This run uses the IHP SG13G2 PDK with a modified .lib file. The gates' delay, capacitance and power values were changed, so the results differ from those of the original IHP SG13G2. The other PDK files (.lef, .gds, wire RC) are unchanged.

[config.mk]
export PLATFORM = ihp-sg13g2
export DESIGN_NAME = csr_trap_regs
export DESIGN_NICKNAME = d
export VERILOG_FILES = /design/src/rtl/csr_trap_regs.sv
export SDC_FILE = /design/constraint.sdc
export NUM_CORES = 1
export LEC_CHECK = 0
export BUFFER_PORTS_ARGS = -buffer_cell sg13g2_buf_2
export CORE_ASPECT_RATIO = 1.75
export CORE_MARGIN = 18
export CORE_UTILIZATION = 58
export DETAILED_ROUTE_END_ITERATION = 10
export HOLD_SLACK_MARGIN = 0.05
export LIB_FILES = /design/modified/sg13g2_stdcell_typ_1p20V_25C.lib
export PLACE_DENSITY = 0.81
export RECOVER_POWER = 25
export SYNTH_ARGS = -nofsm -noshare
export SYNTH_HDL_FRONTEND = slang
export SYNTH_SLANG_ARGS = --single-unit
[constraint.sdc]
create_clock -name clk -period 5.6 [get_ports clk]
set_input_delay 0.56 -clock clk [delete_from_list [all_inputs] [get_ports clk]]
set_output_delay 0.56 -clock clk [all_outputs]
set_load 0.03 [all_outputs]
[src/rtl/csr_trap_regs.sv]
// Machine-mode trap CSR file: trap/mret stacking of mstatus, exception latches,
// 64-bit cycle/instret counters and the ALU-facing CSR read/write port.
module csr_trap_regs #(
  parameter int                XLEN      = 32,
  parameter int                PC_SIZE   = 32,
  parameter logic [XLEN-1:0]   MTVEC_RST = 32'h0000_0080,
  parameter int                HART_ID   = 0
) (
  input  logic               clk,
  input  logic               rst,
  input  logic [PC_SIZE-1:0] cmt_epc,
  input  logic               cmt_epc_ena,
  input  logic [XLEN-1:0]    cmt_cause,
  input  logic               cmt_cause_ena,
  input  logic [XLEN-1:0]    cmt_badaddr,
  input  logic               cmt_badaddr_ena,
  input  logic               cmt_status_ena,
  input  logic               cmt_mret_ena,
  input  logic               cmt_instret_ena,
  input  logic               ext_irq,
  input  logic               sft_irq,
  input  logic               tmr_irq,
  input  logic               csr_ena,
  input  logic               csr_wr_en,
  input  logic               csr_rd_en,
  input  logic [11:0]        csr_idx,
  input  logic [XLEN-1:0]    csr_wdata,
  output logic [XLEN-1:0]    csr_rdata,
  output logic               csr_ilegl,
  output logic [PC_SIZE-1:0] csr_epc_r,
  output logic [XLEN-1:0]    csr_mtvec_r,
  output logic               status_mie_r,
  output logic               mtie_r,
  output logic               msie_r,
  output logic               meie_r
);

  localparam logic [11:0] ADDR_MSTATUS   = 12'h300;
  localparam logic [11:0] ADDR_MISA      = 12'h301;
  localparam logic [11:0] ADDR_MIE       = 12'h304;
  localparam logic [11:0] ADDR_MTVEC     = 12'h305;
  localparam logic [11:0] ADDR_MSCRATCH  = 12'h340;
  localparam logic [11:0] ADDR_MEPC      = 12'h341;
  localparam logic [11:0] ADDR_MCAUSE    = 12'h342;
  localparam logic [11:0] ADDR_MTVAL     = 12'h343;
  localparam logic [11:0] ADDR_MIP       = 12'h344;
  localparam logic [11:0] ADDR_MCYCLE    = 12'hB00;
  localparam logic [11:0] ADDR_MCYCLEH   = 12'hB80;
  localparam logic [11:0] ADDR_MINSTRET  = 12'hB02;
  localparam logic [11:0] ADDR_MINSTRETH = 12'hB82;
  localparam logic [11:0] ADDR_MHARTID   = 12'hF14;

  localparam logic [XLEN-1:0]    MISA_VAL   = XLEN'(32'h4000_0100);
  localparam logic [XLEN-1:0]    HART_VAL   = XLEN'(HART_ID);
  localparam logic [XLEN-1:0]    ALIGN_X    = {{(XLEN-2){1'b1}}, 2'b00};
  localparam logic [PC_SIZE-1:0] ALIGN_PC   = {{(PC_SIZE-2){1'b1}}, 2'b00};

  logic               mie_q;
  logic               mpie_q;
  logic               meie_q;
  logic               mtie_q;
  logic               msie_q;
  logic [XLEN-1:0]    mtvec_q;
  logic [XLEN-1:0]    mscratch_q;
  logic [PC_SIZE-1:0] mepc_q;
  logic [XLEN-1:0]    mcause_q;
  logic [XLEN-1:0]    mtval_q;
  logic [XLEN-1:0]    cyc_lo_q;
  logic [XLEN-1:0]    cyc_hi_q;
  logic [XLEN-1:0]    ins_lo_q;
  logic [XLEN-1:0]    ins_hi_q;

  logic [XLEN-1:0]    rd_val;
  logic               hit;
  logic               wr_ok;
  logic [XLEN-1:0]    cyc_lo_d;
  logic [XLEN-1:0]    cyc_hi_d;
  logic [XLEN-1:0]    ins_lo_d;
  logic [XLEN-1:0]    ins_hi_d;

  // Address decode and read mux; hit also flags the index as implemented.
  always_comb begin
    hit    = 1'b1;
    rd_val = '0;
    case (csr_idx)
      ADDR_MSTATUS: begin
        rd_val[12:11] = 2'b11;
        rd_val[7]     = mpie_q;
        rd_val[3]     = mie_q;
      end
      ADDR_MISA:      rd_val = MISA_VAL;
      ADDR_MIE: begin
        rd_val[11] = meie_q;
        rd_val[7]  = mtie_q;
        rd_val[3]  = msie_q;
      end
      ADDR_MTVEC:     rd_val = mtvec_q;
      ADDR_MSCRATCH:  rd_val = mscratch_q;
      ADDR_MEPC:      rd_val[PC_SIZE-1:0] = mepc_q;
      ADDR_MCAUSE:    rd_val = mcause_q;
      ADDR_MTVAL:     rd_val = mtval_q;
      ADDR_MIP: begin
        rd_val[11] = ext_irq;
        rd_val[7]  = tmr_irq;
        rd_val[3]  = sft_irq;
      end
      ADDR_MCYCLE:    rd_val = cyc_lo_q;
      ADDR_MCYCLEH:   rd_val = cyc_hi_q;
      ADDR_MINSTRET:  rd_val = ins_lo_q;
      ADDR_MINSTRETH: rd_val = ins_hi_q;
      ADDR_MHARTID:   rd_val = HART_VAL;
      default:        hit = 1'b0;
    endcase
  end

  // Indices 0xC00-0xFFF are read-only, so writing one of them traps as well.
  assign csr_ilegl = csr_ena & (~hit | (csr_wr_en & (csr_idx[11:10] == 2'b11)));
  assign wr_ok     = csr_ena & csr_wr_en & ~csr_ilegl;
  assign csr_rdata = (csr_ena & csr_rd_en & ~csr_ilegl) ? rd_val : '0;

  // A written half overrides its own increment; a written low half gives no carry.
  always_comb begin
    cyc_lo_d = cyc_lo_q + XLEN'(1);
    cyc_hi_d = cyc_hi_q + XLEN'(&cyc_lo_q);
    ins_lo_d = ins_lo_q + XLEN'(cmt_instret_ena);
    ins_hi_d = ins_hi_q + XLEN'(cmt_instret_ena & (&ins_lo_q));
    if (wr_ok) begin
      case (csr_idx)
        ADDR_MCYCLE: begin
          cyc_lo_d = csr_wdata;
          cyc_hi_d = cyc_hi_q;
        end
        ADDR_MCYCLEH: cyc_hi_d = csr_wdata;
        ADDR_MINSTRET: begin
          ins_lo_d = csr_wdata;
          ins_hi_d = ins_hi_q;
        end
        ADDR_MINSTRETH: ins_hi_d = csr_wdata;
        default: ;
      endcase
    end
  end

  always_ff @(posedge clk or posedge rst) begin
    if (rst) begin
      cyc_lo_q <= '0;
      cyc_hi_q <= '0;
      ins_lo_q <= '0;
      ins_hi_q <= '0;
    end else begin
      cyc_lo_q <= cyc_lo_d;
      cyc_hi_q <= cyc_hi_d;
      ins_lo_q <= ins_lo_d;
      ins_hi_q <= ins_hi_d;
    end
  end

  // Trap entry beats mret, and both beat a software write to mstatus.
  always_ff @(posedge clk or posedge rst) begin
    if (rst) begin
      mie_q  <= 1'b0;
      mpie_q <= 1'b0;
    end else if (cmt_status_ena) begin
      mpie_q <= mie_q;
      mie_q  <= 1'b0;
    end else if (cmt_mret_ena) begin
      mie_q  <= mpie_q;
      mpie_q <= 1'b1;
    end else if (wr_ok && csr_idx == ADDR_MSTATUS) begin
      mie_q  <= csr_wdata[3];
      mpie_q <= csr_wdata[7];
    end
  end

  always_ff @(posedge clk or posedge rst) begin
    if (rst) begin
      mepc_q   <= '0;
      mcause_q <= '0;
      mtval_q  <= '0;
    end else begin
      if (cmt_epc_ena)
        mepc_q <= cmt_epc & ALIGN_PC;
      else if (wr_ok && csr_idx == ADDR_MEPC)
        mepc_q <= csr_wdata[PC_SIZE-1:0] & ALIGN_PC;
      if (cmt_cause_ena)
        mcause_q <= cmt_cause;
      else if (wr_ok && csr_idx == ADDR_MCAUSE)
        mcause_q <= csr_wdata;
      if (cmt_badaddr_ena)
        mtval_q <= cmt_badaddr;
      else if (wr_ok && csr_idx == ADDR_MTVAL)
        mtval_q <= csr_wdata;
    end
  end

  always_ff @(posedge clk or posedge rst) begin
    if (rst) begin
      meie_q     <= 1'b0;
      mtie_q     <= 1'b0;
      msie_q     <= 1'b0;
      mtvec_q    <= MTVEC_RST;
      mscratch_q <= '0;
    end else if (wr_ok) begin
      case (csr_idx)
        ADDR_MIE: begin
          meie_q <= csr_wdata[11];
          mtie_q <= csr_wdata[7];
          msie_q <= csr_wdata[3];
        end
        ADDR_MTVEC:    mtvec_q    <= csr_wdata & ALIGN_X;
        ADDR_MSCRATCH: mscratch_q <= csr_wdata;
        default: ;
      endcase
    end
  end

  assign csr_epc_r    = mepc_q;
  assign csr_mtvec_r  = mtvec_q;
  assign status_mie_r = mie_q;
  assign mtie_r       = mtie_q;
  assign msie_r       = msie_q;
  assign meie_r       = meie_q;

endmodule

[ihp-sg13g2_excerpts/config.mk]
# Excerpt of ihp-sg13g2/config.mk
# The design's config.mk overrides what is set with ?=.
export DONT_USE_CELLS += \
sg13g2_lgcp_1 \
sg13g2_sighold \
sg13g2_slgcp_1 \
sg13g2_dfrbp_2
export IO_PLACER_V ?= Metal2
export IO_PLACER_H ?= Metal3
export CORE_MARGIN ?= 17.5
export PLACE_DENSITY ?= 0.65
export MIN_ROUTING_LAYER    ?= Metal2
export MAX_ROUTING_LAYER    ?= Metal5
[ihp-sg13g2_excerpts/tech.lef]
# Excerpt of ihp-sg13g2/lef/sg13g2_tech.lef
LAYER Metal2
  TYPE ROUTING ;
  DIRECTION VERTICAL ;
  PITCH 0.48 ;
  WIDTH 0.20 ;
END Metal2
LAYER Metal3
  TYPE ROUTING ;
  DIRECTION HORIZONTAL ;
  PITCH 0.42 ;
  WIDTH 0.20 ;
END Metal3
LAYER Metal4
  TYPE ROUTING ;
  DIRECTION VERTICAL ;
  PITCH 0.48 ;
  WIDTH 0.20 ;
END Metal4
LAYER Metal5
  TYPE ROUTING ;
  DIRECTION HORIZONTAL ;
  PITCH 0.42 ;
  WIDTH 0.20 ;
END Metal5
# Excerpt of ihp-sg13g2/lef/sg13g2_stdcell.lef
SITE CoreSite
  CLASS CORE ;
  SIZE 0.48 BY 3.78 ;
END CoreSite
[ihp-sg13g2_excerpts/setRC.tcl]
# Excerpt of ihp-sg13g2/setRC.tcl
# kohm/um and pF/um, for estimates until the routed wires are extracted.
set_layer_rc -layer Metal2 -resistance 2.53519E-03 -capacitance 1.69121E-04
set_layer_rc -layer Metal3 -resistance 1.54329E-03 -capacitance 1.82832E-04
set_layer_rc -layer Metal4 -resistance 6.31424E-04 -capacitance 1.66454E-04
set_layer_rc -layer Metal5 -resistance 6.84051E-04 -capacitance 8.57431E-05
set_wire_rc -signal -resistance 2.07259E-03 -capacitance 1.73072E-04
set_wire_rc -clock -resistance 2.48603E-03 -capacitance 1.44812E-04
[ihp-sg13g2_excerpts/modified/cells.lib]
/* Modified .lib (not the original IHP SG13G2 values) */
/* An excerpt, not the whole library; the values are the modified ones that the flow read. Cells:
   for some kinds of gate, the type with the most instances after synthesis of run 1. Some cells of
   the worst setup path after synthesis of run 1 are included. Some of that path's arcs have their
   delay table, with only the index points near the path's slews and loads. Of an arc's conditions,
   only those that set its delay on the path are kept. The other tables are samples, cut to their
   first index points. Other cells, attributes and tables are omitted. */
/* /design/modified/sg13g2_stdcell_typ_1p20V_25C.lib (modified) */
library (sg13g2_stdcell_typ_1p20V_25C) {
  delay_model : table_lookup;
  capacitive_load_unit (1,pf);
  leakage_power_unit : "1pW";
  time_unit : "1ns";
  voltage_unit : "1V";
  nom_voltage : 1.2;
  power_lut_template (POWER_7x7ds1) {
    variable_1 : input_transition_time;
    variable_2 : total_output_net_capacitance;
  }
  lu_table_template (TIMING_DELAY_7x7ds1) {
    variable_1 : input_net_transition;
    variable_2 : total_output_net_capacitance;
  }
  power_lut_template (passive_POWER_7x1ds1) {
    variable_1 : input_transition_time;
  }
  cell (sg13g2_a21oi_1) {
    area : 9.072;
    cell_leakage_power : 131.649;
    pin (Y) {
      direction : "output";
      function : "!((A1*A2)+B1)";
    }
    pin (A1) {
      direction : "input";
      capacitance : 0.00289336;
    }
    pin (A2) {
      direction : "input";
      capacitance : 0.00292751;
    }
    pin (B1) {
      direction : "input";
      capacitance : 0.00276316;
    }
  }
  cell (sg13g2_a22oi_1) {
    area : 10.8486;
    pin (Y) {
      direction : "output";
      function : "!((A1*A2)+(B1*B2))";
      timing () {
        related_pin : "A2";
        timing_sense : negative_unate;
        timing_type : combinational;
        when : "(A1 * B1)";
        cell_fall (TIMING_DELAY_7x7ds1) {
          index_1 ("0.0186, 0.0966, 0.174");
          index_2 ("0.001, 0.0234");
          values ( \
            "0.0285456, 0.0845777", \
            "0.0463569, 0.106604", \
            "0.0584744, 0.125873" \
          );
        }
      }
    }
    pin (A1) {
      direction : "input";
      capacitance : 0.00297947;
    }
    pin (A2) {
      direction : "input";
      capacitance : 0.00297186;
    }
    pin (B1) {
      direction : "input";
      capacitance : 0.00291636;
    }
    pin (B2) {
      direction : "input";
      capacitance : 0.00289477;
    }
  }
  cell (sg13g2_and2_1) {
    area : 9.072;
    cell_leakage_power : 198.158;
    pin (X) {
      direction : "output";
      function : "(A*B)";
      timing () {
        related_pin : "A";
        timing_sense : positive_unate;
        timing_type : combinational;
        cell_rise (TIMING_DELAY_7x7ds1) {
          index_1 ("0.0186, 0.0966, 0.174");
          index_2 ("0.001, 0.0234");
          values ( \
            "0.0676235, 0.137784", \
            "0.100457, 0.17161", \
            "0.122003, 0.193999" \
          );
        }
      }
    }
    pin (A) {
      direction : "input";
      capacitance : 0.00302565;
    }
    pin (B) {
      direction : "input";
      capacitance : 0.00301798;
    }
  }
  cell (sg13g2_buf_1) {
    area : 7.2576;
    cell_leakage_power : 142.309;
    pin (X) {
      direction : "output";
      function : "A";
    }
    pin (A) {
      direction : "input";
      capacitance : 0.00271607;
    }
  }
  cell (sg13g2_buf_4) {
    area : 14.5152;
    pin (X) {
      direction : "output";
      function : "A";
      timing () {
        related_pin : "A";
        timing_sense : positive_unate;
        timing_type : combinational;
        cell_fall (TIMING_DELAY_7x7ds1) {
          index_1 ("0.0186, 0.0966");
          index_2 ("0.001, 0.0936");
          values ( \
            "0.0655668, 0.132978", \
            "0.104837, 0.173308" \
          );
        }
      }
    }
    pin (A) {
      direction : "input";
      capacitance : 0.00444258;
    }
  }
  cell (sg13g2_dfrbpq_1) {
    area : 48.9888;
    cell_leakage_power : 801.51;
    pin (Q) {
      direction : "output";
      function : "IQ";
      timing () {
        related_pin : "CLK";
        timing_sense : non_unate;
        timing_type : rising_edge;
        cell_rise (TIMING_DELAY_7x7ds1) {
          index_1 ("0.0186, 0.0966");
          index_2 ("0.001, 0.0234, 0.039");
          values ( \
            "0.0937872, 0.132934, 0.158923", \
            "0.11633, 0.155821, 0.18188" \
          );
        }
      }
    }
    pin (CLK) {
      direction : "input";
      capacitance : 0.00232653;
      internal_power () {
        rise_power (passive_POWER_7x1ds1) {
          index_1 ("0.0186, 0.0966");
          values ( \
            "0.019111, 0.0184427" \
          );
        }
      }
    }
    pin (D) {
      direction : "input";
      capacitance : 0.00119248;
    }
    pin (RESET_B) {
      direction : "input";
      capacitance : 0.00427279;
    }
    ff (IQ,IQN) {
      clear : "RESET_B'";
      clocked_on : "CLK";
      next_state : "D";
    }
  }
  cell (sg13g2_inv_1) {
    area : 5.4432;
    cell_leakage_power : 70.5636;
    pin (Y) {
      direction : "output";
      function : "!(A)";
      timing () {
        related_pin : "A";
        timing_sense : negative_unate;
        timing_type : combinational;
        cell_rise (TIMING_DELAY_7x7ds1) {
          index_1 ("0.0186, 0.0966");
          index_2 ("0.001, 0.0234, 0.039");
          values ( \
            "0.0131614, 0.054334, 0.0820077", \
            "0.0254934, 0.0815226, 0.110299" \
          );
        }
      }
    }
    pin (A) {
      direction : "input";
      capacitance : 0.00324022;
    }
  }
  cell (sg13g2_mux2_1) {
    area : 18.144;
    cell_leakage_power : 537.019;
    pin (X) {
      direction : "output";
      function : "(!S*A0)+(S*A1)";
      timing () {
        related_pin : "A0";
        timing_sense : positive_unate;
        timing_type : combinational;
        cell_rise (TIMING_DELAY_7x7ds1) {
          index_1 ("0.0186, 0.0966");
          index_2 ("0.001, 0.0234, 0.039");
          values ( \
            "0.0785401, 0.148746, 0.192875", \
            "0.113845, 0.184382, 0.228606" \
          );
        }
      }
      internal_power () {
        related_pin : "S";
        rise_power (POWER_7x7ds1) {
          index_1 ("0.0186, 0.0966, 0.174");
          index_2 ("0.001, 0.0234, 0.039");
          values ( \
            "0.0137967, 0.0143752, 0.014417", \
            "0.0136579, 0.014207, 0.0142958", \
            "0.0136104, 0.014052, 0.0141456" \
          );
        }
      }
    }
    pin (A0) {
      direction : "input";
      capacitance : 0.00250249;
    }
    pin (A1) {
      direction : "input";
      capacitance : 0.00259615;
    }
    pin (S) {
      direction : "input";
      capacitance : 0.00454528;
    }
  }
  cell (sg13g2_nand2_1) {
    area : 7.2576;
    cell_leakage_power : 114.556;
    pin (Y) {
      direction : "output";
      function : "!(A*B)";
    }
    pin (A) {
      direction : "input";
      capacitance : 0.00242418;
    }
    pin (B) {
      direction : "input";
      capacitance : 0.00250162;
    }
  }
  cell (sg13g2_nand4_1) {
    area : 10.8864;
    pin (Y) {
      direction : "output";
      function : "!(A*B*C*D)";
      timing () {
        related_pin : "D";
        timing_sense : negative_unate;
        timing_type : combinational;
        cell_rise (TIMING_DELAY_7x7ds1) {
          index_1 ("0.0186, 0.0966, 0.174");
          index_2 ("0.001, 0.0234");
          values ( \
            "0.0252908, 0.0740858", \
            "0.0500081, 0.106528", \
            "0.0647915, 0.1335" \
          );
        }
      }
    }
    pin (A) {
      direction : "input";
      capacitance : 0.00241167;
    }
    pin (B) {
      direction : "input";
      capacitance : 0.00252869;
    }
    pin (C) {
      direction : "input";
      capacitance : 0.00254442;
    }
    pin (D) {
      direction : "input";
      capacitance : 0.00251945;
    }
  }
  cell (sg13g2_nor2_1) {
    area : 7.2576;
    cell_leakage_power : 150.921;
    pin (Y) {
      direction : "output";
      function : "!(A+B)";
    }
    pin (A) {
      direction : "input";
      capacitance : 0.00291905;
    }
    pin (B) {
      direction : "input";
      capacitance : 0.0028023;
    }
  }
  cell (sg13g2_nor2b_1) {
    area : 9.072;
    pin (Y) {
      direction : "output";
      function : "!(A+!B_N)";
      timing () {
        related_pin : "B_N";
        timing_sense : positive_unate;
        timing_type : combinational;
        cell_rise (TIMING_DELAY_7x7ds1) {
          index_1 ("0.0186, 0.0966, 0.174");
          index_2 ("0.0234, 0.039");
          values ( \
            "0.205231, 0.295924", \
            "0.239355, 0.330327", \
            "0.261313, 0.352252" \
          );
        }
      }
    }
    pin (A) {
      direction : "input";
      capacitance : 0.00280654;
    }
    pin (B_N) {
      direction : "input";
      capacitance : 0.00217529;
    }
  }
  cell (sg13g2_o21ai_1) {
    area : 9.072;
    cell_leakage_power : 153.234;
    pin (Y) {
      direction : "output";
      function : "!((A1+A2)*B1)";
      timing () {
        related_pin : "A1";
        timing_sense : negative_unate;
        timing_type : combinational;
        cell_rise (TIMING_DELAY_7x7ds1) {
          index_1 ("0.0186, 0.0966, 0.174");
          index_2 ("0.001, 0.0234, 0.039");
          values ( \
            "0.0574837, 0.192319, 0.284646", \
            "0.0819995, 0.220188, 0.312758", \
            "0.0979402, 0.244038, 0.336947" \
          );
        }
      }
      internal_power () {
        related_pin : "B1";
        rise_power (POWER_7x7ds1) {
          index_1 ("0.0186, 0.0966");
          index_2 ("0.001, 0.0234, 0.039");
          values ( \
            "0.00188149, 0.00245205, 0.00244358", \
            "0.0017111, 0.00218983, 0.00223313" \
          );
        }
      }
    }
    pin (A1) {
      direction : "input";
      capacitance : 0.00407958;
    }
    pin (A2) {
      direction : "input";
      capacitance : 0.00404213;
    }
    pin (B1) {
      direction : "input";
      capacitance : 0.00388365;
    }
  }
  cell (sg13g2_or2_1) {
    area : 9.072;
    cell_leakage_power : 197.619;
    pin (X) {
      direction : "output";
      function : "(A+B)";
    }
    pin (A) {
      direction : "input";
      capacitance : 0.00209844;
    }
    pin (B) {
      direction : "input";
      capacitance : 0.00195255;
    }
  }
  cell (sg13g2_or4_1) {
    area : 14.5152;
    pin (X) {
      direction : "output";
      function : "(A+B+C+D)";
      timing () {
        related_pin : "C";
        timing_sense : positive_unate;
        timing_type : combinational;
        cell_fall (TIMING_DELAY_7x7ds1) {
          index_1 ("0.0186, 0.0966");
          index_2 ("0.001, 0.0234, 0.039");
          values ( \
            "0.144627, 0.220003, 0.256365", \
            "0.166923, 0.242854, 0.279068" \
          );
        }
      }
    }
    pin (A) {
      direction : "input";
      capacitance : 0.00219967;
    }
    pin (B) {
      direction : "input";
      capacitance : 0.00212258;
    }
    pin (C) {
      direction : "input";
      capacitance : 0.00209473;
    }
    pin (D) {
      direction : "input";
      capacitance : 0.00202495;
    }
  }
  cell (sg13g2_tielo) {
    area : 7.2576;
    cell_leakage_power : 93.1353;
    pin (L_LO) {
      direction : "output";
      function : "0";
    }
  }
  cell (sg13g2_xor2_1) {
    area : 14.5152;
    cell_leakage_power : 273.529;
    pin (X) {
      direction : "output";
      function : "(A^B)";
      timing () {
        related_pin : "A";
        timing_sense : non_unate;
        timing_type : combinational;
        cell_rise (TIMING_DELAY_7x7ds1) {
          index_1 ("0.0186, 0.0966");
          index_2 ("0.001, 0.0234, 0.039");
          values ( \
            "0.0616625, 0.2002, 0.295085", \
            "0.0917066, 0.234955, 0.330148" \
          );
        }
      }
    }
    pin (A) {
      direction : "input";
      capacitance : 0.00626234;
    }
    pin (B) {
      direction : "input";
      capacitance : 0.00559781;
    }
  }
}
The following results are with the modified .lib, not the original.
# Cells and area after synthesis of run 1, for the excerpt's cell types
[synth_cells_by_type]
columns = ["lib_cell", "count", "area_um2"]
rows = [
  ["dfrbpq_1", 289, 14157.8],
  ["nand2_1", 208, 1509.6],
  ["mux2_1", 189, 3429.2],
  ["o21ai_1", 168, 1524.1],
  ["buf_1", 127, 921.7],
  ["nor2_1", 119, 863.7],
  ["a21oi_1", 101, 916.3],
  ["a22oi_1", 94, 1019.8],
  ["nand4_1", 66, 718.5],
  ["and2_1", 61, 553.4],
  ["inv_1", 55, 299.4],
  ["nor2b_1", 48, 435.5],
  ["buf_4", 34, 493.5],
  ["xor2_1", 33, 479.0],
  ["or2_1", 10, 90.7],
  ["or4_1", 5, 72.6],
  ["tielo", 1, 7.3],
  ["types not in the excerpt (18)", 493, 5664.6],
  ["total", 2101, 33156.4],
]

# Slew, load and delay along the worst setup path after synthesis of run 1
# No wires, ideal clock.
[synth_launch]
kind = "input to output"
input_arrival_ns = 0.5600
[synth_arcs]
columns = ["lib_cell", "arc", "edges", "input_transition_ns", "load_pF", "cell_delay_ns"]
rows = [
  ["buf_2", "A -> X", "fall -> fall", 0.0000, 0.0255, 0.0893],
  ["nand2b_1", "A_N -> Y", "fall -> fall", 0.0533, 0.0031, 0.0636],
  ["buf_2", "A -> X", "fall -> fall", 0.0274, 0.0128, 0.0851],
  ["or4_1", "C -> X", "fall -> fall", 0.0348, 0.0031, 0.1563],
  ["buf_2", "A -> X", "fall -> fall", 0.0369, 0.0155, 0.0936],
  ["buf_4", "A -> X", "fall -> fall", 0.0391, 0.0318, 0.0984],
  ["nor2_1", "B -> Y", "fall -> rise", 0.0413, 0.0032, 0.0560],
  ["buf_2", "A -> X", "rise -> rise", 0.0499, 0.0185, 0.1029],
  ["buf_2", "A -> X", "rise -> rise", 0.0524, 0.0302, 0.1232],
  ["a22oi_1", "A2 -> Y", "rise -> fall", 0.0761, 0.0024, 0.0454],
  ["nand4_1", "D -> Y", "fall -> rise", 0.0328, 0.0022, 0.0325],
  ["nor2b_1", "B_N -> Y", "rise -> rise", 0.0268, 0.0300, 0.2472],
]
[synth_capture]
arrival_time_ns = 1.7536
t_required_ns = 5.0400
path_slack_ns = 3.2864

The following results are with the modified .lib, not the original.
==> results of run 1 <==
==> per-layer routing <==
metal	global-route usage, %	up-vias	part of all wire (%)
Metal5	0.0496	-	0.35
Metal4	3.69	49	14
Metal3	20.8	1453	40
Metal2	39.7	8522	46
Metal1	-	8127	-
==> power breakdown <==
group | internal, mW | switching (mW)
Clock | 2.46 | 0.647
Sequential | 4.97 | 0.0793
Combinational | 0.250 | 0.206
Total | 7.68 | 0.933
==> sequential cells by signal, summed over array words and instances (netlist names), 30 cells and up <==
signal / flops
csr_mtvec_r: 30
cyc_hi_q: 32
mscratch_q: 32
mcause_q: 32
cyc_lo_q: 32
ins_lo_q: 32
csr_epc_r: 30
mtval_q: 32
ins_hi_q: 32
==> cells in the final DEF, fill, tap and decap left out, types with 55 or more instances in the layout <==
cell type / n
nand3_1: 65
mux2_1: 189
nor2_1: 119
buf_2: 206
o21ai_1: 168
nor3_1: 59
inv_1: 55
a21oi_1: 101
nand4_1: 66
a22oi_1: 94
nand2_1: 208
buf_1: 278
dfrbpq_1: 289
and2_1: 61
==> worst max-delay path, delay by kind of cell <==
family | cells | cell delay (ps)
buf+inv | 6 | 1070
simple gates | 4 | 1240
compound gates | 1 | 50
==> stage by stage <==
step / instances / utilization, %
after floorplan: 2104 / -
after global placement: 2303 / 61.0
after detailed placement: 2303 / 61.0
after CTS: 2354 / 64.9
after global routing: 2354 / 64.8
final: 2354 / 64.8
==> worst max path at each step <==
| stage | startpoint | end | slack (ps) | cells after the start |
|---|---|---|---|---|
| after floorplan | rst | csr_epc_r[10] | 2450 | 1 |
| after global placement | csr_idx[10] | csr_rdata[27] | 2190 | 11 |
| after detailed placement | csr_idx[10] | csr_rdata[27] | 2160 | 11 |
| after CTS | csr_idx[10] | csr_rdata[27] | 2080 | 11 |
| after global routing | csr_idx[10] | csr_rdata[27] | 1980 | 11 |
| final | csr_idx[10] | csr_rdata[27] | 2110 | 11 |
==> cell families (layout without fill, tap and decap cells) <==
kind of cell | count (synthesis) | count (layout) | synth area share [%]
compound gates | 419 | 419 | 12.8
xor+xnor | 63 | 63 | 2.76
buf+inv | 339 | 589 | 8.80
flops | 289 | 289 | 42.7
mux | 189 | 189 | 10.3
other cells | 1 | 4 | 0.0219
simple gates | 801 | 801 | 22.5
==> cell type report <==
cell class / instances / area, um2 / area share, %
inverter: 55 / 299 / 0.816
clock inverter: 1 / 10.9 / 0.0297
sequential: 289 / 14200 / 38.6
multi-input combinational: 1472 / 16100 / 43.8
clock buffer: 50 / 2230 / 6.08
timing repair buffer: 483 / 3880 / 10.6
tie: 4 / 29.0 / 0.0791
==> flow_metrics.tcl, run 1 <==
set metrics [dict create \
    status "completed" \
    grt-ovfl-total 0 \
    drt-pass1-iter-count 6 \
    drive_above_1_share_pct 12.0 \
    p_total_mw 8.61 \
    dp_hpwl_mm 72.5 \
    holdPathStages 2 \
    clockBufferDepth 3 \
    drv_cap 0 \
    rsz0062_at_grt "false" \
    min_path_type "reg -> reg" \
    clock_sinks 289 \
    numCtsBuffers 46 \
    grt_pass1_vias 16753 \
    area_delta_synth_final_pct 10.6 \
    initial_utilization_pct 58.6 \
    clk_root_buffer_cell "buf_16" \
    synthCells 2101 \
    max_stage_delay_ps 950 \
    cp.required_ps 5040 \
    antenna_found_initial 0 \
    nNetsFinal 2505 \
    final-hold-violation-count 0 \
    synth.distinct_cells 35 \
    fin_tns_setup_ps 0 \
    grt_max_degree 9 \
    syn_avg_cell_area_um2 15.8 \
    layout_min_cycle_time_ps 3490 \
    wl_per_cell_um 38.6 \
    critPathLaunchType "input port" \
    coreArea_um2 56600 \
    rows 83 \
    p_per_area_nw_per_um2 235 \
    final_area_um2 36700 \
    max_slew_margin_pct 46.5 \
    holdWs_ps 180 \
    dieArea_um2 76400 \
    fin_ws_ps 2110 \
    cts_tree "built" \
    rr_endpoint "cyc_hi_q[31]" \
    finClkSkew_ps 10.6 \
    ys_ff_latch 289 \
    synth.cell_area_um2 33200 \
    tightest_slew_ps 1340 \
    min_period_over_period_pct 62.4 \
    cp_cell_sequence "buf_2 > nand3b_1 > buf_1 > buf_1 > nor4_1 > buf_2 > buf_2 > a22oi_1 > nand4_1 > nor2b_1 > buf_2" \
    worstPathArrival_ps 2930 \
    first_iter_violations 2088 \
    dieWidth_um 217 \
    insertion_delay_ps 300 \
    ff2ff_path_depth 7 \
    maxSlewViolCount 0 \
    p_leak_nw 2350 \
    nWellTaps 0 \
    yosysTopAreaCell "dfrbpq_1" \
    endpoint_kind "output pin" \
    path_common_cell "buf_2" \
    antenna_cells 0 \
    vias 18151 \
    netlist_top_cells_count "dfrbpq_1, nand2_1, mux2_1, o21ai_1, buf_1" \
    yosysTopAreaCellShare_pct 42.7 \
    cts_resized 0 \
    cts_hold_buffers 0 \
    placed_area_um2 34500 \
    post-place-ws_ps 2160 \
    path_clk_slew_ps 20 \
    max_freq_ghz 0.286 \
    rrSetupSlack_ps 3450 \
    path_class "in -> out" \
    ys_seq_area_share_pct 42.7 \
    hold_end "csr_mtvec_r[7]" \
    die_h_um 352 \
    port_buffers 248 \
    post-route-drc-count 0 \
    setup_viol 0 \
    htreeDepth 3 \
    r2r-start "cyc_lo_q[20]" \
    viasPerCell 7.71 \
    cts_setup_buffers 0 \
    grt_usage_pct 15.4 \
    io_pins 255 \
    grt_first_pass_wirelength_mm 132 \
    ant_nets 0 \
    ir_worst_vdd_mv 5.01 \
    cp_slowest_cell "nor4_1" \
    routed_wl_mm 91.0 \
    drv_fanout 0 \
    wl_metal2_mm 42.1 \
    n_fill_cell 2722 \
    synth_ff_type "dfrbpq_1" \
    yosysWarningCount 1 \
    synthTopCellsByArea "dfrbpq_1, mux2_1, o21ai_1, nand2_1, buf_2" \
    metal4_length_mm 12.3 \
    metal3_wirelength_mm 36.2 \
    synth.most_common_cell "dfrbpq_1" \
    crit_fanout 8 \
    min_from "csr_mtvec_r[7]" \
    place_congestion 0.656 \
]
No activity file was read; power rests on OpenSTA's default activity.
==> run 2: changes to the inputs <==
--- a/config.mk
+++ b/config.mk
@@ -8,11 +8,11 @@
 export BUFFER_PORTS_ARGS = -buffer_cell sg13g2_buf_2
 export CORE_ASPECT_RATIO = 1.75
 export CORE_MARGIN = 18
-export CORE_UTILIZATION = 58
+export CORE_UTILIZATION = 54
 export DETAILED_ROUTE_END_ITERATION = 10
 export HOLD_SLACK_MARGIN = 0.05
 export LIB_FILES = /design/modified/sg13g2_stdcell_typ_1p20V_25C.lib
-export PLACE_DENSITY = 0.81
+export PLACE_DENSITY = 0.79
 export RECOVER_POWER = 25
 export SYNTH_ARGS = -nofsm -noshare
 export SYNTH_HDL_FRONTEND = slang
==> constraint.sdc (replaced) <==
create_clock -name clk -period 2.95 [get_ports clk]
set_input_delay 0.295 -clock clk [delete_from_list [all_inputs] [get_ports clk]]
set_output_delay 0.295 -clock clk [all_outputs]
set_load 0.03 [all_outputs]
The following results are with the modified .lib, not the original.
==> run 2 against run 1 <==
  * Non-clock buffer count increased by 31
  * Setup slack got worse by 1600 ps
  * Routed wire length increased by 3.6%
  * Sequential power increased by 90%
  * Critical path depth decreased by 2
  * Clock skew decreased by 2.5 ps
  * Power increased by 90%
  * First-iteration DRC count decreased by 3.2%
  * Final cell count increased by 1.3%
  * Global-route usage decreased by 0.50 points
  * Clock power increased by 90%
  * Count of clock-buffer cells in the layout unchanged
  * Highest routed layer unchanged
==> flow_metrics.tcl, run 2 (synthesis results as in run 1) <==
set metrics [dict create \
    status "completed" \
    grt-ovfl-total 0 \
    place_congestion 0.621 \
    wl_metal2_mm 44.6 \
    viasPerCell 7.71 \
    drv_cap 0 \
    tightest_slew_ps 723 \
    dp_cells 2334 \
    drv_fanout 0 \
    rr_endpoint "cyc_hi_q[31]" \
    port_buffers 248 \
    crit_family "simple AND/OR/NAND/NOR gates" \
    endpoint_kind "output pin" \
    wl_per_cell_um 39.5 \
    min_path_type "in -> reg" \
    routed_wl_mm 94.2 \
    cts_resized 0 \
    cp_slowest_cell "nor2_1" \
    maxSlewViolCount 0 \
    setup_viol 0 \
    layout_commonest_cell "dfrbpq_1" \
    cts_tree "built" \
    final_cell_mix "dfrbpq_1, buf_2, buf_1, nand2_1, mux2_1" \
    dp_hpwl_mm 76.2 \
    finClkSkew_ps 8.09 \
    clk_root_buffer_cell "buf_16" \
    holdPathStages 3 \
    coreArea_um2 60700 \
    grt_max_degree 9 \
    antenna_cells 0 \
    insertion_delay_ps 300 \
    highest_layer "Metal5" \
    nWellTaps 0 \
    rrSetupSlack_ps 950 \
    path_buf_inv 4 \
    fin_ws_ps 515 \
    max_stage_delay_ps 580 \
    worstPathArrival_ps 2140 \
    area_delta_synth_final_pct 11.7 \
    hold_end "csr_epc_r[3]" \
    clock_sinks 289 \
    cts_hold_buffers 0 \
    rsz0062_at_grt "false" \
    critPathLaunchType "input port" \
    post-place-ws_ps 551 \
    startpoint "csr_idx[11]" \
    post-route-drc-count 0 \
    grt_usage_pct 14.9 \
    layout_min_cycle_time_ps 2430 \
    cp_cell_sequence "buf_2 > buf_1 > or4_1 > nor2_1 > buf_2 > a22oi_1 > nand4_1 > nor2b_1 > buf_2" \
    crit_fanout 8 \
    p_per_area_nw_per_um2 442 \
    cp.required_ps 2650 \
    min_from "cmt_epc[3]" \
    grt_pass1_vias 17151 \
    die_h_um 364 \
    ff2ff_path_depth 6 \
    max_freq_ghz 0.411 \
    dieArea_um2 81200 \
    ant_nets 0 \
    max_slew_margin_pct 71.2 \
    path_clk_slew_ps 20 \
    numCtsBuffers 46 \
    p_total_mw 16.4 \
    metal4_length_mm 12.9 \
    cts_setup_buffers 0 \
    dieWidth_um 223 \
    first_iter_violations 2021 \
    nNetsFinal 2536 \
    final-hold-violation-count 0 \
    drive_above_1_share_pct 14.4 \
    io_pins 255 \
    fin_tns_setup_ps 0 \
    r2r-start "cyc_lo_q[20]" \
    initial_utilization_pct 54.6 \
    vias 18387 \
    path_common_cell "buf_2" \
    p_leak_nw 2710 \
    antenna_found_initial 0 \
    rows 86 \
    min_period_over_period_pct 82.5 \
    ir_worst_vdd_mv 10.9 \
    htreeDepth 3 \
    clockBufferDepth 3 \
    path_class "in -> out" \
    drt-pass1-iter-count 5 \
    metal3_wirelength_mm 36.6 \
    grt_first_pass_wirelength_mm 137 \
    final_cells 2385 \
]
## run 2: cell type report
class / instances / area (um2)
tie cells: 4 / 29.0
clock inverters: 1 / 10.9
inverters: 55 / 299
clock buffers: 50 / 2230
fillers: 3077 / 23700
multi-input cells: 1472 / 16100
flip-flops and latches: 289 / 14200
repair buffers: 514 / 4240
## run 2: metal layers
layer	up-vias	track usage [%]
Metal1	8186	-
Metal4	35	3.91
Metal3	1396	19.9
Metal5	-	0
Metal2	8770	38.4
## run 2: worst max-delay path by stage
stage | end | slack, ps | cells after the start
6_report | csr_rdata[18] | 520 | 9
4_1_cts | csr_rdata[23] | 570 | 9
3_3_place_gp | csr_rdata[23] | 600 | 9
5_1_grt | csr_rdata[28] | 430 | 12
2_1_floorplan | csr_epc_r[10] | 70 | 1
3_5_place_dp | ins_hi_q[29] | 550 | 10
## run 2: worst min-delay path: cells and delay by family
family                 cells  cell delay (ps)
and+or+nand+nor            1               30
AOI/OAI and AO/OA          1               30
buffers and inverters      1               60
## run 2: metrics by stage
step / area (um2) / hold slack [ps] / util (%)
detailed placement: 34800 / 178 / 57.3
CTS: 37100 / 72.3 / 61.0
floorplan: 33200 / 157 / -
global route: 37000 / 80.8 / 61.0
finish: 37000 / 134 / 61.0
global placement: 34800 / 172 / 57.3
## run 2: power breakdown
part	switching [mW]	internal (mW)	total [mW]
Clock	1.25	4.67	5.92
Combinational	0.397	0.488	0.885
Sequential	0.149	9.43	9.58
==> run 3: changes to the inputs <==
--- a/config.mk
+++ b/config.mk
@@ -8,11 +8,11 @@
 export BUFFER_PORTS_ARGS = -buffer_cell sg13g2_buf_2
 export CORE_ASPECT_RATIO = 1.75
 export CORE_MARGIN = 18
-export CORE_UTILIZATION = 54
+export CORE_UTILIZATION = 58
 export DETAILED_ROUTE_END_ITERATION = 10
 export HOLD_SLACK_MARGIN = 0.05
 export LIB_FILES = /design/modified/sg13g2_stdcell_typ_1p20V_25C.lib
-export PLACE_DENSITY = 0.79
+export PLACE_DENSITY = 0.81
 export RECOVER_POWER = 25
 export SYNTH_ARGS = -nofsm -noshare
 export SYNTH_HDL_FRONTEND = slang
==> constraint.sdc (replaced) <==
create_clock -name clk -period 2.3 [get_ports clk]
set_input_delay 0.23 -clock clk [delete_from_list [all_inputs] [get_ports clk]]
set_output_delay 0.23 -clock clk [all_outputs]
set_load 0.03 [all_outputs]
The following results are with the modified .lib, not the original.
==> run 3 against run 2 <==
  * Power increased by 29%
  * Via count increased by 4.4%
  * Clock power increased by 29%
  * Hold slack got worse by 32 ps
  * Die area decreased by 6.0%
  * Largest cell class unchanged
==> flow_metrics.tcl, run 3 (synthesis results as in run 1) <==
set metrics [dict create \
    final-hold-violation-count 0 \
    wl_metal2_mm 45.1 \
    cp_cell_sequence "buf_2 > nand3b_1 > buf_1 > buf_2 > nor3_2 > and2_2 > buf_8 > buf_2 > a22oi_1 > nand4_1 > nor2b_1 > buf_2" \
    max_freq_ghz 0.468 \
    die_h_um 352 \
    ir_worst_vdd_mv 9.22 \
    grt_max_degree 9 \
    vias 19201 \
    rrSetupSlack_ps 450 \
    drive_above_1_share_pct 14.8 \
    dp_hpwl_mm 74.6 \
    p_leak_nw 2260 \
    r2r-start "cyc_lo_q[0]" \
    max_stage_delay_ps 260 \
    drv_cap 0 \
    drt-pass1-iter-count 5 \
    clockBufferDepth 3 \
    cts_setup_buffers 0 \
    dieArea_um2 76400 \
    grt-ovfl-total 0 \
    hold_end "csr_epc_r[21]" \
    p_per_area_nw_per_um2 554 \
    final_cells 2465 \
    numCtsBuffers 46 \
    post-route-util_pct 67.5 \
    drv_fanout 0 \
    dp_cells 2364 \
    nNetsFinal 2616 \
    critPathLaunchType "input port" \
    endpoint_kind "output pin" \
    rows 83 \
    rsz0062_at_grt "false" \
    rr_endpoint "cyc_hi_q[26]" \
    crit_fanout 8 \
    dieWidth_um 217 \
    routed_wl_mm 100 \
    place_congestion 0.645 \
    ant_nets 0 \
    clk_root_buffer_cell "buf_16" \
    path_common_cell "buf_2" \
    path_buf_inv 6 \
    min_from "cmt_epc[21]" \
    htreeDepth 3 \
    holdPathStages 2 \
    fin_tns_setup_ps 0 \
    tightest_slew_ps 816 \
    path_class "in -> out" \
    path_clk_slew_ps 30 \
    io_pins 255 \
    first_iter_violations 2455 \
    setup_viol 0 \
    ff2ff_path_depth 7 \
    cp_slowest_cell "and2_2" \
    clock_sinks 289 \
    viasPerCell 7.79 \
    cp.required_ps 2070 \
    final_cell_mix "dfrbpq_1, buf_2, buf_1, nand2_1, mux2_1" \
    grt_usage_pct 16.9 \
    crit_family "buffers and inverters" \
    min_period_over_period_pct 92.9 \
    min_path_type "in -> reg" \
    wl_per_cell_um 40.6 \
    maxSlewViolCount 0 \
    port_buffers 248 \
    antenna_cells 0 \
    grt_first_pass_wirelength_mm 144 \
    post-route-drc-count 0 \
    antenna_found_initial 0 \
    cts_tree "built" \
    metal3_wirelength_mm 38.2 \
    grt_pass1_vias 17658 \
    nWellTaps 0 \
    holdWs_ps 102 \
    area_delta_synth_final_pct 15.3 \
    layout_min_cycle_time_ps 2140 \
    status "completed" \
    initial_utilization_pct 58.6 \
    layout_commonest_cell "dfrbpq_1" \
    worstPathArrival_ps 1910 \
    metal4_length_mm 16.5 \
    coreArea_um2 56600 \
    finClkSkew_ps 5.35 \
    max_slew_margin_pct 67.5 \
    insertion_delay_ps 300 \
]
[run 3: changes by cell type in the layout (fill, tap and decap cells not counted)]
| cell | previous run | this run |
|---|---|---|
| and2_1 | 61 | 60 |
| and2_2 | 0 | 1 |
| buf_1 | 248 | 259 |
| buf_2 | 265 | 271 |
| buf_4 | 0 | 7 |
| buf_8 | 2 | 8 |
| dlygate4sd3_1 | 0 | 50 |
[run 3: layout make-up]
cell class	count	area [um2]
Clock buffer	50	2230
Timing Repair Buffer	594	5440
Fill cell	2538	18400
Multi-Input combinational cell	1472	16100
Tie cell	4	29.0
Clock inverter	1	10.9
Sequential cell	289	14200
Inverter	55	299
[run 3: how the worst max path moves through the flow]
stage                            from             to  cells after the start
after floorplan            csr_idx[7]  csr_rdata[16]                     12
after global placement    csr_idx[10]  csr_rdata[19]                     12
after detailed placement  csr_idx[10]  csr_rdata[18]                     12
after CTS                 csr_idx[10]  csr_rdata[19]                     12
after global routing      csr_idx[10]  csr_rdata[21]                     12
final                     csr_idx[10]  csr_rdata[21]                     12
[run 3: metrics by stage]
step / total power [mW] / setup slack (ps) / instance area [um2]
floorplan: 13.1 / 646 / 33200
global placement: 13.4 / 196 / 35200
detailed placement: 13.5 / 153 / 35200
CTS: 21.0 / 142 / 38200
global route: 21.4 / 59.0 / 38200
finish: 21.2 / 163 / 38200
[run 3: power by group]
part	total, mW	switching [mW]	internal, mW
logic	1.28	0.556	0.720
clock network	7.63	1.63	5.99
registers	12.3	0.188	12.1
[run 3: layer usage]
layer | vias to the layer above | track usage [%] | part of all wire (%)
Metal5 | - | 0 | 0.21
Metal4 | 51 | 4.99 | 16
Metal3 | 1761 | 22.0 | 38
Metal2 | 9034 | 43.8 | 45
Metal1 | 8355 | - | -
[run 3: repair_timing]
item,4_1_cts,5_1_grt
hold endpoints to repair,47,3
resized for setup,0,1
endpoints found under the setup margin,0,2
hold buffers,47,3
